<file path="src/rtl/iiitb_uart_rx.sv">
// UART receiver, 8N1, LSB first, with 16x oversampling and four selectable rates.
//
// Ports:
//   clk        system clock, everything runs on its rising edge
//   reset      synchronous, active-high reset
//   rx         asynchronous serial line, idle high
//   baud_sel   rate select: 0=115200, 1=38400, 2=19200, 3=9600
//   data_out   last correctly framed byte
//   data_valid one-cycle pulse when data_out is updated
//   frame_err  one-cycle pulse when the stop bit samples low
//   busy       high whenever a frame is being received
//
// state | meaning
// IDLE  | waiting for a falling edge on the synchronized line
// START | timing to mid start bit to reject glitches
// DATA  | sampling the 8 data bits at their centres
// STOP  | sampling the stop bit, then reporting the outcome
module iiitb_uart_rx #(
  parameter int OS_DIV_1152 = 68,
  parameter int OS_DIV_384  = 203,
  parameter int OS_DIV_192  = 407,
  parameter int OS_DIV_96   = 814
) (
  input  logic       clk,
  input  logic       reset,
  input  logic       rx,
  input  logic [1:0] baud_sel,
  output logic [7:0] data_out,
  output logic       data_valid,
  output logic       frame_err,
  output logic       busy
);

  typedef enum logic [1:0] {IDLE, START, DATA, STOP} state_t;

  state_t      state, state_n;
  logic        rx_meta, rxs;
  logic        armed;
  logic [1:0]  baud_lat;
  logic [15:0] div_cnt, div_last;
  logic        tick;
  logic [3:0]  tick_cnt;
  logic [2:0]  bit_cnt;
  logic [7:0]  shift;
  logic        start_det, start_smp, bit_smp, stop_smp;

  always_comb begin
    div_last = 16'(OS_DIV_1152 - 1);
    case (baud_lat)
      2'd0: div_last = 16'(OS_DIV_1152 - 1);
      2'd1: div_last = 16'(OS_DIV_384 - 1);
      2'd2: div_last = 16'(OS_DIV_192 - 1);
      2'd3: div_last = 16'(OS_DIV_96 - 1);
      default: div_last = 16'(OS_DIV_1152 - 1);
    endcase
  end

  assign tick = (div_cnt == div_last);

  // armed means the line has been seen high since reset, the last start edge,
  // or the end of the last frame; a line stuck low never looks like a start.
  assign start_det = (state == IDLE) && !rxs && armed;
  assign start_smp = (state == START) && tick && (tick_cnt == 4'd7);
  assign bit_smp   = (state == DATA) && tick && (tick_cnt == 4'd15);
  assign stop_smp  = (state == STOP) && tick && (tick_cnt == 4'd15);
  assign busy      = (state != IDLE);

  always_ff @(posedge clk) begin
    if (reset) state <= IDLE;
    else       state <= state_n;
  end

  always_comb begin
    state_n = state;
    case (state)
      IDLE:  if (start_det) state_n = START;
      START: if (start_smp) state_n = rxs ? IDLE : DATA;
      DATA:  if (bit_smp && (bit_cnt == 3'd7)) state_n = STOP;
      STOP:  if (stop_smp) state_n = IDLE;
      default: state_n = IDLE;
    endcase
  end

  always_ff @(posedge clk) begin
    if (reset) begin
      rx_meta    <= 1'b1;
      rxs        <= 1'b1;
      armed      <= 1'b0;
      baud_lat   <= 2'd0;
      div_cnt    <= 16'd0;
      tick_cnt   <= 4'd0;
      bit_cnt    <= 3'd0;
      shift      <= 8'h00;
      data_out   <= 8'h00;
      data_valid <= 1'b0;
      frame_err  <= 1'b0;
    end else begin
      rx_meta    <= rx;
      rxs        <= rx_meta;
      data_valid <= 1'b0;
      frame_err  <= 1'b0;

      if (start_det)     armed <= 1'b0;
      else if (stop_smp) armed <= rxs;
      else if (rxs)      armed <= 1'b1;

      if (start_det) begin
        div_cnt  <= 16'd0;
        tick_cnt <= 4'd0;
        bit_cnt  <= 3'd0;
        baud_lat <= baud_sel;
      end else begin
        div_cnt <= tick ? 16'd0 : div_cnt + 16'd1;
        // tick_cnt wraps 15->0 on its own, which re-aligns DATA and STOP
        if (start_smp)                     tick_cnt <= 4'd0;
        else if (tick && (state != IDLE))  tick_cnt <= tick_cnt + 4'd1;
        if (bit_smp) begin
          shift   <= {rxs, shift[7:1]};
          bit_cnt <= bit_cnt + 3'd1;
        end
        if (stop_smp) begin
          if (rxs) begin
            data_out   <= shift;
            data_valid <= 1'b1;
          end else begin
            frame_err  <= 1'b1;
          end
        end
      end
    end
  end

endmodule

</file>
<file path="config.mk">
export PLATFORM = asap7
export DESIGN_NAME = iiitb_uart_rx
export DESIGN_NICKNAME = d
export VERILOG_FILES = /design/src/rtl/iiitb_uart_rx.sv
export SDC_FILE = /design/constraint.sdc
export NUM_CORES = 1
export LEC_CHECK = 0
export BUFFER_PORTS_ARGS = -buffer_cell BUFx2_ASAP7_75t_R
export CAP_MARGIN = 40
export CORE_MARGIN = 0.5
export CORE_UTILIZATION = 60
export CORNER = WC
export CTS_CLUSTER_DIAMETER = 50
export CTS_CLUSTER_SIZE = 25
export DETAILED_ROUTE_END_ITERATION = 12
export GPL_ROUTABILITY_DRIVEN = 0
export PLACE_DENSITY = 0.78
export SLEW_MARGIN = 20
export SYNTH_ARGS = -nofsm -noshare
export SYNTH_HDL_FRONTEND = slang
export SYNTH_SLANG_ARGS = --single-unit
</file>
<file path="constraint.sdc">
# times in ps, capacitances in fF
create_clock -name clk -period 650 [get_ports clk]
set_clock_uncertainty 15 [all_clocks]
set_input_delay 130 -clock clk [delete_from_list [all_inputs] [get_ports clk]]
set_output_delay 130 -clock clk [all_outputs]
set_load 3 [all_outputs]
</file>
==> results of run 1 <==
[kinds of logic after synthesis]
group	count (synthesis)	share of synthesized area, %
buf+inv	63	12.2
xor+xnor	8	3.63
simple gates	109	27.9
flops	48	39.6
compound gates	50	16.7
[critical path: cells and delay by family (launching register included)]
| family | cells | cell delay, ps |
|---|---|---|
| buffers and inverters | 1 | 68 |
| AO/OA/AOI/OAI | 2 | 61 |
| AND/OR/NAND/NOR | 4 | 213 |
| XOR/XNOR | 1 | 68 |
| flip-flops | 1 | 149 |
[area by class of cell]
cell class,count,area [sq um]
timing repair buffer,17,1.24
inverter,33,1.44
tap,56,1.63
clock buffer,7,0.642
sequential,48,14.0
multi-input combinational,167,17.1
fill,304,21.5
[registers in the layout, indices dropped and copies added (netlist names)]
| name | count |
|---|---|
| data_valid | 1 |
| tick_cnt | 4 |
| frame_err | 1 |
| div_cnt | 16 |
| state | 2 |
| bit_cnt | 3 |
| rx_meta | 1 |
| data_out | 8 |
| baud_lat | 2 |
| shift | 8 |
| rxs | 1 |
| armed | 1 |
[power breakdown]
group,total [mW],internal [mW],switching (mW)
registers,0.0749,0.0714,0.00338
logic,0.0218,0.0100,0.0115
clock network,0.0325,0.0124,0.0201
total,0.129,0.0939,0.0350
[cell usage after synthesis (all sizes together)]
cell and count:
AND2 11, AND3 23, AND4 5, AND5 1, AO21 8, AO22 1, AO221 1, AOI21 3
AOI211 3, AOI22 1, AOI221 1, BUF 30, DFFHQN 48, INV 33, NAND2 34, NOR2 8
OA21 5, OA211 22, OA22 1, OAI21 4, OR2 8, OR3 11, OR4 6, OR5 2
XNOR2 4, XOR2 4
[final timing paths]
| kind | slack, ps | from | cells past startpoint | endpoint |
|---|---|---|---|---|
| hold / removal | 52 | rx_meta | 1 | rxs |
| setup reg to reg | 54 | baud_lat[1] | 8 | bit_cnt[0] |
| hold reg to reg | 52 | rx_meta | 1 | rxs |
| setup / recovery | 54 | baud_lat[1] | 8 | bit_cnt[0] |
[stage by stage]
step	instance area (sq um)	hold WS, ps	utilization (%)	setup WS (ps)	instances
detailed placement	35.4	53.5	61.4	69.1	321
global placement	35.4	53.4	61.4	72.3	321
finish	36.0	51.8	62.6	54.4	328
global route	36.0	47.7	62.6	38.6	328
floorplan	35.4	52.4	-	123	278
CTS	36.0	52.1	62.6	55.8	328
[layer usage]
layer	track usage [%]	wire (um)	part of all wire, %	up-vias
M7	0	0	0	-
M4	3.41	37	7.8	14
M2	20.0	202	43	1140
M6	0	0	0	0
M1	-	-	-	904
M3	16.1	224	47	110
M5	1.92	7	1.5	0
==> results.md, run 1 <==
* First-pass GRT wire length at 836 um
* CP Cell Sequence: AND2x2, AO221x1, AND4x2, OAI21x1, OR5x1, BUFx2, XOR2x2, AND2x2
* Post-synthesis cell type count at 32
* Number of gates resized after cts at 0
* F_max at 1680 MHz
* Crit-path most repeated cell: AND2x2
* Maximum clock path buffer count at 2
* Critical Setup Path Class: reg2reg
* Post-Synthesis Cells at roughly 280
* Worst Hold Class: reg2reg
* DIE HEIGHT at 8.68 um
* Final nets at about 280
* Area Growth Syn to Fin at 1.81%
* Post-synth top area share at 39.6%
* Setup TNS at 0 ps
* Worst Path Max Fanout at 19
* Initial Utilization at 61.4%
* Post-synth top area cell: DFFHQNx1
* Largest net degree at the start of global routing at 22
* # IOs at 16
* Commonest non-fill, non-tap cells in the layout: 48 x DFFHQNx1, 34 x NAND2x1, 33 x INVx1, 23 x AND3x1, 23 x BUFx2
* Drc violations at 0
* Seq/Total Area, Yosys at 39.6%
* Most common cell after layout, fill and taps aside: DFFHQNx1
* Routed wire per std cell at roughly 1.4 um
* Worst Setup Start Kind: flop
* Req. time, crit path at between 600 and 700 ps
* # setup viols final at 0
* Core outline area at 57.6 sq um
* Rows at 28
* Die W at 8.68 um
* Global Route Usage Sum at under 10%
* Crit path DAT at approximately 640 ps
* CTS tree: built
* DRT Pass-1 Iters at 4
* Vias in the first global route at 1970
* Clock Pin Slew Worst Setup and Hold Paths at 64 ps
* GRT overflow at 0
* # diodes at 0
* RSZ-0062 raised after global routing: false
* Post-detailed-route count of antenna-violating nets at 0
* Clock Latency Late Sink at 85 ps
* Worst-margin pin slew at 221 ps
* Synthesized flop and latch total at 48
* Slowest CP cell: DFFHQNx1
* Slew HR at 31.1%
* DR vias/cell at ~6.6
* Num Clock Sinks at between 40 and 50
* H-tree depth at 2
* Initial DRC count at 19
* CP endpoint kind: flop
* Final period util at 91.6%
* Final WL at 472 um
* Peak VDD IR at around 860 uV
* YS warnings at 1
* Layout cell share with drive strength beyond 1 at about 31%
* Synth Area per Inst at approximately 0.13 sq um
* Mapped Nets at 283
* Max_cap viols at 0
* DP HPWL at 337 um
* Die ar. at 75.3 sq um
* Setup Fix Bufs, Post-CTS at 0
* Hold_buf cts at 0
* Mapped cell area at 35.4 sq um
* CP max stage delay at around 150 ps
* Fin crit period at 596 ps
* PortBufs at 15
* Hold Fails Final Rpt at 0
* TritonCTS Buffers at 5
* Synth area leaders: DFFHQNx1 40%, NAND2x1 8.4%, OA211x2 7.3%, AND3x1 5.7%, INVx1 4.1%
* Status: completed
* Lkg Pwr at 466 nW
* Root Buffer: BUFx2
* Via count at roughly 2.2k
* Slew Viols, Final at 0
* Power per Cell Area at 3590 nW/um^2
* Total power at 129 uW
Power figures use the tool's default switching activity.
==> run 2: changes to the inputs <==
--- a/config.mk
+++ b/config.mk
@@ -14,6 +14,7 @@
 export CTS_CLUSTER_SIZE = 25
 export DETAILED_ROUTE_END_ITERATION = 12
 export GPL_ROUTABILITY_DRIVEN = 0
+export GPL_TIMING_DRIVEN = 0
 export PLACE_DENSITY = 0.78
 export SLEW_MARGIN = 20
 export SYNTH_ARGS = -nofsm -noshare
==> run 2 against run 1 <==
Net effect: critical path depth up 2; cell count up 8.8%; sequential power down 1%; clock power up 70%; count of clock-buffer cells in the layout up 1; cell area up 9.6%; worst setup slack better by 32 ps; first-iteration DRC count up 26%; global-route usage up 0.48 points; core utilization up 6.0 points; non-clock buffer count up 28; wire length up 9.7%; critical endpoint unchanged; highest routed layer unchanged.
==> results.md, run 2 (same netlist as run 1, synthesis figures left out) <==
* Maximum clock path buffer count at 2 (unchanged)
* Setup TNS at 0 ps (unchanged)
* Hold path depth at 2 (was 1)
* Final WL at 518 um (was 472 um)
* Fin crit period at 564 ps (was 596 ps)
* DP HPWL at 374 um (was 337 um)
* PortBufs at 15 (unchanged)
* F_max at 1770 MHz (was 1680 MHz)
* Fillers at 318 (was 304)
* Area post-placement at 38.1 sq um (was 35.4 sq um)
* Crit path DAT at 617 ps (was 644 ps)
* Commonest non-fill, non-tap cells in the layout: 48 x DFFHQNx1, 35 x BUFx2, 34 x NAND2x1, 33 x INVx1, 23 x AND3x1 (was 48 x DFFHQNx1, 34 x NAND2x1, 33 x INVx1, 23 x AND3x1, 23 x BUFx2)
* Req. time, crit path at 703 ps (was 698 ps)
* Critical Setup Path Class: reg2reg (unchanged)
* Most common cell after layout, fill and taps aside: DFFHQNx1 (unchanged)
* Worst-margin pin slew at 94.0 ps (was 221 ps)
* Worst Reg-to-Reg Cells at 10 (was 8)
* Worst Path Max Fanout at 10 (was 19)
* First-pass GRT wire length at 882 um (was 836 um)
* CTS tree: built (unchanged)
* Max_cap viols at 0 (unchanged)
* Post-detailed-route count of antenna-violating nets at 0 (unchanged)
* Slew HR at 70.6% (was 31.1%)
* DRT Pass-1 Iters at 3 (was 4)
* CP Cell Sequence: BUFx12f, NOR2x2, AO221x1, AND4x2, OAI21x1, OR5x1, BUFx6f, BUFx12f, XOR2x2, AND2x2 (was AND2x2, AO221x1, AND4x2, OAI21x1, OR5x1, BUFx2, XOR2x2, AND2x2)
* R2R Setup Slk at 86 ps (was 54 ps)
* Layout cell share with drive strength beyond 1 at 37.2% (was 30.5%)
* # diodes at 0 (unchanged)
* Worst Hold Class: in2reg (was reg2reg)
* CP endpoint kind: flop (unchanged)
* Via count at 2281 (was 2168)
* Die W at 8.68 um (unchanged)
* TritonCTS Buffers at 5 (unchanged)
* DIE HEIGHT at 8.68 um (unchanged)
* Largest registers: div_cnt (16), data_out (8), shift (8) (unchanged)
* Initial Utilization at 61.4% (unchanged)
* Drc violations at 0 (unchanged)
* Core outline area at 57.6 sq um (unchanged)
* Slew Viols, Final at 0 (unchanged)
* Final period util at 86.7% (was 91.6%)
* CP max stage delay at 106 ps (was 149 ps)
* Clock Pin Slew Worst Setup and Hold Paths at 73 ps (was 64 ps)
* Max reg flops at 16 (unchanged)
* Rows at 28 (unchanged)
* Worst Setup Start Kind: flop (unchanged)
* Num Clock Sinks at 48 (unchanged)
* # setup viols final at 0 (unchanged)
* RSZ-0062 raised after global routing: false (unchanged)
* Setup Fix Bufs, Post-CTS at 0 (unchanged)
* Die ar. at 75.3 sq um (unchanged)
* Hold Fails Final Rpt at 0 (unchanged)
* Finished Cell Area at 39.5 sq um (was 36.0 sq um)
* Lkg Pwr at 568 nW (was 466 nW)
* Root Buffer: BUFx2 (unchanged)
* H-tree depth at 2 (unchanged)
* Slowest CP cell: DFFHQNx1 (unchanged)
* Top reg by flops: div_cnt (unchanged)
* GRT overflow at 0 (unchanged)
* Power per Cell Area at 3910 nW/um^2 (was 3590 nW/um^2)
* Number of gates resized after cts at 0 (unchanged)
* Status: completed (unchanged)
* Total power at 154 uW (was 129 uW)
* Vias in the first global route at 2045 (was 1970)
* Initial DRC count at 24 (was 19)
* Global Route Usage Sum at 8.94% (was 8.46%)
* # IOs at 16 (unchanged)
* Clock Latency Late Sink at 87 ps (was 85 ps)
* Area Growth Syn to Fin at 11.5% (was 1.81%)
* Routed wire per std cell at 1.45 um (was 1.44 um)
* Largest net degree at the start of global routing at 16 (was 22)
* Peak VDD IR at 1450 uV (was 860 uV)
* Hold_buf cts at 0 (unchanged)
* Crit-path most repeated cell: BUFx12f (was AND2x2)
* Final nets at 305 (was 277)
* DR vias/cell at 6.39 (was 6.61)
[run 2: area by class of cell]
cell class                 instances  area [sq um]  area share, %
buffer                            30          2.87           7.28
clock buffer                       8          1.36           3.44
inverter                          33          1.44           3.66
multi-input combinational        167          17.1           43.2
sequential                        48          14.0           35.5
tap                               56          1.63           4.14
timing repair buffer              15          1.09           2.77
[run 2: power breakdown]
group	internal [mW]	leakage, nW	switching (mW)
Sequential	0.0715	123	0.00242
Clock	0.0325	26.4	0.0226
Combinational	0.0116	418	0.0132
Total	0.116	568	0.0382
[run 2: worst max-delay path, delay by kind of cell (launching register included)]
kind                      cells  cell delay [ps]
xor gates and xnor gates      1               48
DFF                           1              106
and+or+nand+nor               4              186
AOI/OAI and AO/OA             2               72
buffers and inverters         3              114
[run 2: layer usage]
layer | vias up | routed length, um | GRT usage (%)
M6 | 0 | 0 | 0
M4 | 16 | 30 | 2.38
M5 | 0 | 11 | 2.55
M1 | 961 | - | -
M3 | 91 | 259 | 17.9
M7 | - | 0 | 0
M2 | 1213 | 217 | 20.7
[run 2: path summary, 6_finish.rpt]
kind | from | endpoint
max reg2reg | baud_lat[1] | bit_cnt[0]
max | baud_lat[1] | bit_cnt[0]
min | rx | rx_meta
min reg2reg | rx_meta | rxs
[run 2: metrics by stage]
step / std cells / hold slack (ps) / setup slack [ps] / util, %
after floorplan: 278 / 52.4 / 123 / -
after global placement: 349 / 52.6 / 103 / 66.2
after detailed placement: 349 / 54.4 / 102 / 66.2
after CTS: 357 / 48.1 / 89.7 / 68.5
after global routing: 357 / 43.1 / 74.6 / 68.5
final: 357 / 51.4 / 86.2 / 68.5
==> run 3: changes to the inputs <==
--- a/config.mk
+++ b/config.mk
@@ -10,6 +10,7 @@
 export CORE_MARGIN = 0.5
 export CORE_UTILIZATION = 60
 export CORNER = WC
+export CTS_BUF_LIST = BUFx4_ASAP7_75t_R BUFx8_ASAP7_75t_R BUFx16f_ASAP7_75t_R
 export CTS_CLUSTER_DIAMETER = 50
 export CTS_CLUSTER_SIZE = 25
 export DETAILED_ROUTE_END_ITERATION = 12
==> run 3 against run 2 <==
Net effect: wire length fell by 0.19%; via count decreased by 1.5%; sequential power about the same; clock power shrank 2%; cell count unchanged.
==> results.md, run 3 (same netlist as run 1, synthesis figures left out) <==
* Status: completed (unchanged)
* Rows at 28 (unchanged)
* Worst Path Max Fanout at 10 (unchanged)
* # IOs at 16 (unchanged)
* Slew Viols, Final at 0 (unchanged)
* Hold Path Sink: rxs (was rx_meta)
* First-pass GRT wire length at 873 um (was 882 um)
* Initial DRC count at 25 (was 24)
* RSZ-0062 raised after global routing: false (unchanged)
* Final WL at 517 um (was 518 um)
* Comb pwr share at 16.4% (was 16.3%)
* Crit path DAT at 604 ps (was 617 ps)
* Lkg Pwr at 567 nW (was 568 nW)
* Root Buffer: BUFx4 (was BUFx2)
* Pre-CTS setup slack at 102 ps (unchanged)
* Routed wire per std cell at 1.45 um (about the same)
* Post-layout util at 68.5% (about the same)
* Layout cell share with drive strength beyond 1 at 37.2% (unchanged)
* Switching Share at 25.0% (was 24.7%)
* Min-delay src: rx_meta (was rx)
* Critical Setup Path Class: reg2reg (unchanged)
* TritonCTS Buffers at 5 (unchanged)
* Reg power frac at 48.3% (was 48.0%)
* # diodes at 0 (unchanged)
* Hold Fails Final Rpt at 0 (unchanged)
* Worst reg2reg startpoint: baud_lat[1] (unchanged)
* DIE HEIGHT at 8.68 um (unchanged)
* Clock Latency Late Sink at 85 ps (was 87 ps)
* Setup Fix Bufs, Post-CTS at 0 (unchanged)
* Post-detailed-route count of antenna-violating nets at 0 (unchanged)
* Fin crit period at 553 ps (was 564 ps)
* Largest net degree at the start of global routing at 16 (unchanged)
* Drc violations at 0 (unchanged)
* Initial Utilization at 61.4% (unchanged)
* Top reg by flops: div_cnt (unchanged)
* PortBufs at 15 (unchanged)
* Final Non-Filler Cells at 357 (unchanged)
* Number of gates resized after cts at 0 (unchanged)
* Worst Setup Start Kind: flop (unchanged)
* M4 usage at 2.38% (unchanged)
* Hold path depth at 1 (was 2)
* RR Endpoint: bit_cnt[0] (unchanged)
* Slew HR at 70.9% (was 70.6%)
* DRT Pass-1 Iters at 4 (was 3)
* Global Route Usage Sum at 8.86% (was 8.94%)
* Via count at 2246 (was 2281)
* CTS tree: built (unchanged)
* Total power at 153 uW (was 154 uW)
* R2R Setup Slk at 97 ps (was 86 ps)
* Hold slack at 53.2 ps (was 51.4 ps)
* Peak VDD IR at 981 uV (was 1450 uV)
* DP Cell Count at 349 (unchanged)
* Grt peak-use layer: M2 (unchanged)
* Internal power at 114 uW (was 116 uW)
* Clock power share at 35.2% (was 35.7%)
* Core outline area at 57.6 sq um (unchanged)
* Setup slack after layout at 97.2 ps (was 86.2 ps)
* Die W at 8.68 um (unchanged)
* Worst-margin pin slew at 93.1 ps (was 94.0 ps)
* DP HPWL at 374 um (unchanged)
* DR vias/cell at 6.29 (was 6.39)
* Worst Reg-to-Reg Cells at 10 (unchanged)
* GRT overflow at 0 (unchanged)
* H-tree depth at 2 (unchanged)
* Most common cell after layout, fill and taps aside: DFFHQNx1 (unchanged)
* Worst Hold Class: reg2reg (was in2reg)
* Num Clock Sinks at 48 (unchanged)
* Final nets at 305 (unchanged)
* Die ar. at 75.3 sq um (unchanged)
* Max_cap viols at 0 (unchanged)
* Power per Cell Area at 3880 nW/um^2 (was 3910 nW/um^2)
* # setup viols final at 0 (unchanged)
* Area Growth Syn to Fin at 11.5% (about the same)
* Area post-placement at 38.1 sq um (unchanged)
* Maximum clock path buffer count at 2 (unchanged)
* CP endpoint kind: flop (unchanged)
* Final period util at 85.0% (was 86.7%)
* M3 GRT Util at 17.9% (about the same)
* Clock Pin Slew Worst Setup and Hold Paths at 43 ps (was 73 ps)
* NetSw at 38.3 uW (was 38.2 uW)
* Commonest non-fill, non-tap cells in the layout: 48 x DFFHQNx1, 34 x NAND2x1, 33 x INVx1, 30 x BUFx2, 23 x AND3x1 (was 48 x DFFHQNx1, 35 x BUFx2, 34 x NAND2x1, 33 x INVx1, 23 x AND3x1)
* Finished Cell Area at 39.4 sq um (was 39.5 sq um)
* Hold_buf cts at 0 (unchanged)
* Setup TNS at 0 ps (unchanged)
* Largest registers: div_cnt (16), data_out (8), shift (8) (unchanged)
* Routing usage on M2 at 20.2% (was 20.7%)
* Max reg flops at 16 (unchanged)
* Req. time, crit path at 701 ps (was 703 ps)
* F_max at 1810 MHz (was 1770 MHz)
* Vias in the first global route at 2055 (was 2045)
[run 3: cell count changes in the layout (fill, tap and decap cells not counted)]
cell	before	now
BUFx24	2	0
BUFx16f	0	2
BUFx8	0	1
BUFx4f	1	0
BUFx4	0	5
BUFx2	35	30
[run 3: routing by layer]
metal | vias up | wire (um)
M1 | 961 | -
M6 | 0 | 0
M3 | 88 | 262
M7 | - | 0
M5 | 0 | 11
M2 | 1181 | 211
M4 | 16 | 32
[run 3: worst max path at each step]
| stage | endpoint | startpoint | slack, ps | cells past startpoint |
|---|---|---|---|---|
| after global placement | bit_cnt[0] | baud_lat[1] | 103 | 10 |
| after CTS | bit_cnt[0] | baud_lat[1] | 99 | 10 |
| after floorplan | bit_cnt[0] | baud_lat[1] | 123 | 10 |
| after detailed placement | bit_cnt[0] | baud_lat[1] | 102 | 10 |
| after global routing | data_out[7] | baud_lat[1] | 83 | 11 |
| final | bit_cnt[0] | baud_lat[1] | 97 | 10 |
[run 3: power groups by stage]
stage	clock, mW	sequential, mW	combinational [mW]
2_1_floorplan	0	0.0764	0.0214
6_report	0.0539	0.0739	0.0251
3_3_place_gp	0	0.0769	0.0248
4_1_cts	0.0543	0.0739	0.0250
5_1_grt	0.0561	0.0741	0.0261
3_5_place_dp	0	0.0769	0.0249
[run 3: critical path, cell delays in order, from the launching register on]
cell and delay, ps:
DFFHQNx1 97, BUFx12f 40, NOR2x2 20, AO221x1 39
AND4x2 59, OAI21x1 33, OR5x1 79, BUFx6f 41
BUFx12f 32, XOR2x2 48, AND2x2 28
[run 3: final cells by class]
type                    instances  area, sq um
inverters                      33         1.44
repair buffers                 15         1.09
plain buffers                  30         2.87
well taps                      56         1.63
clock buffers                   8         1.33
fillers                       323         18.1
flip-flops and latches         48         14.0
multi-input cells             167         17.1
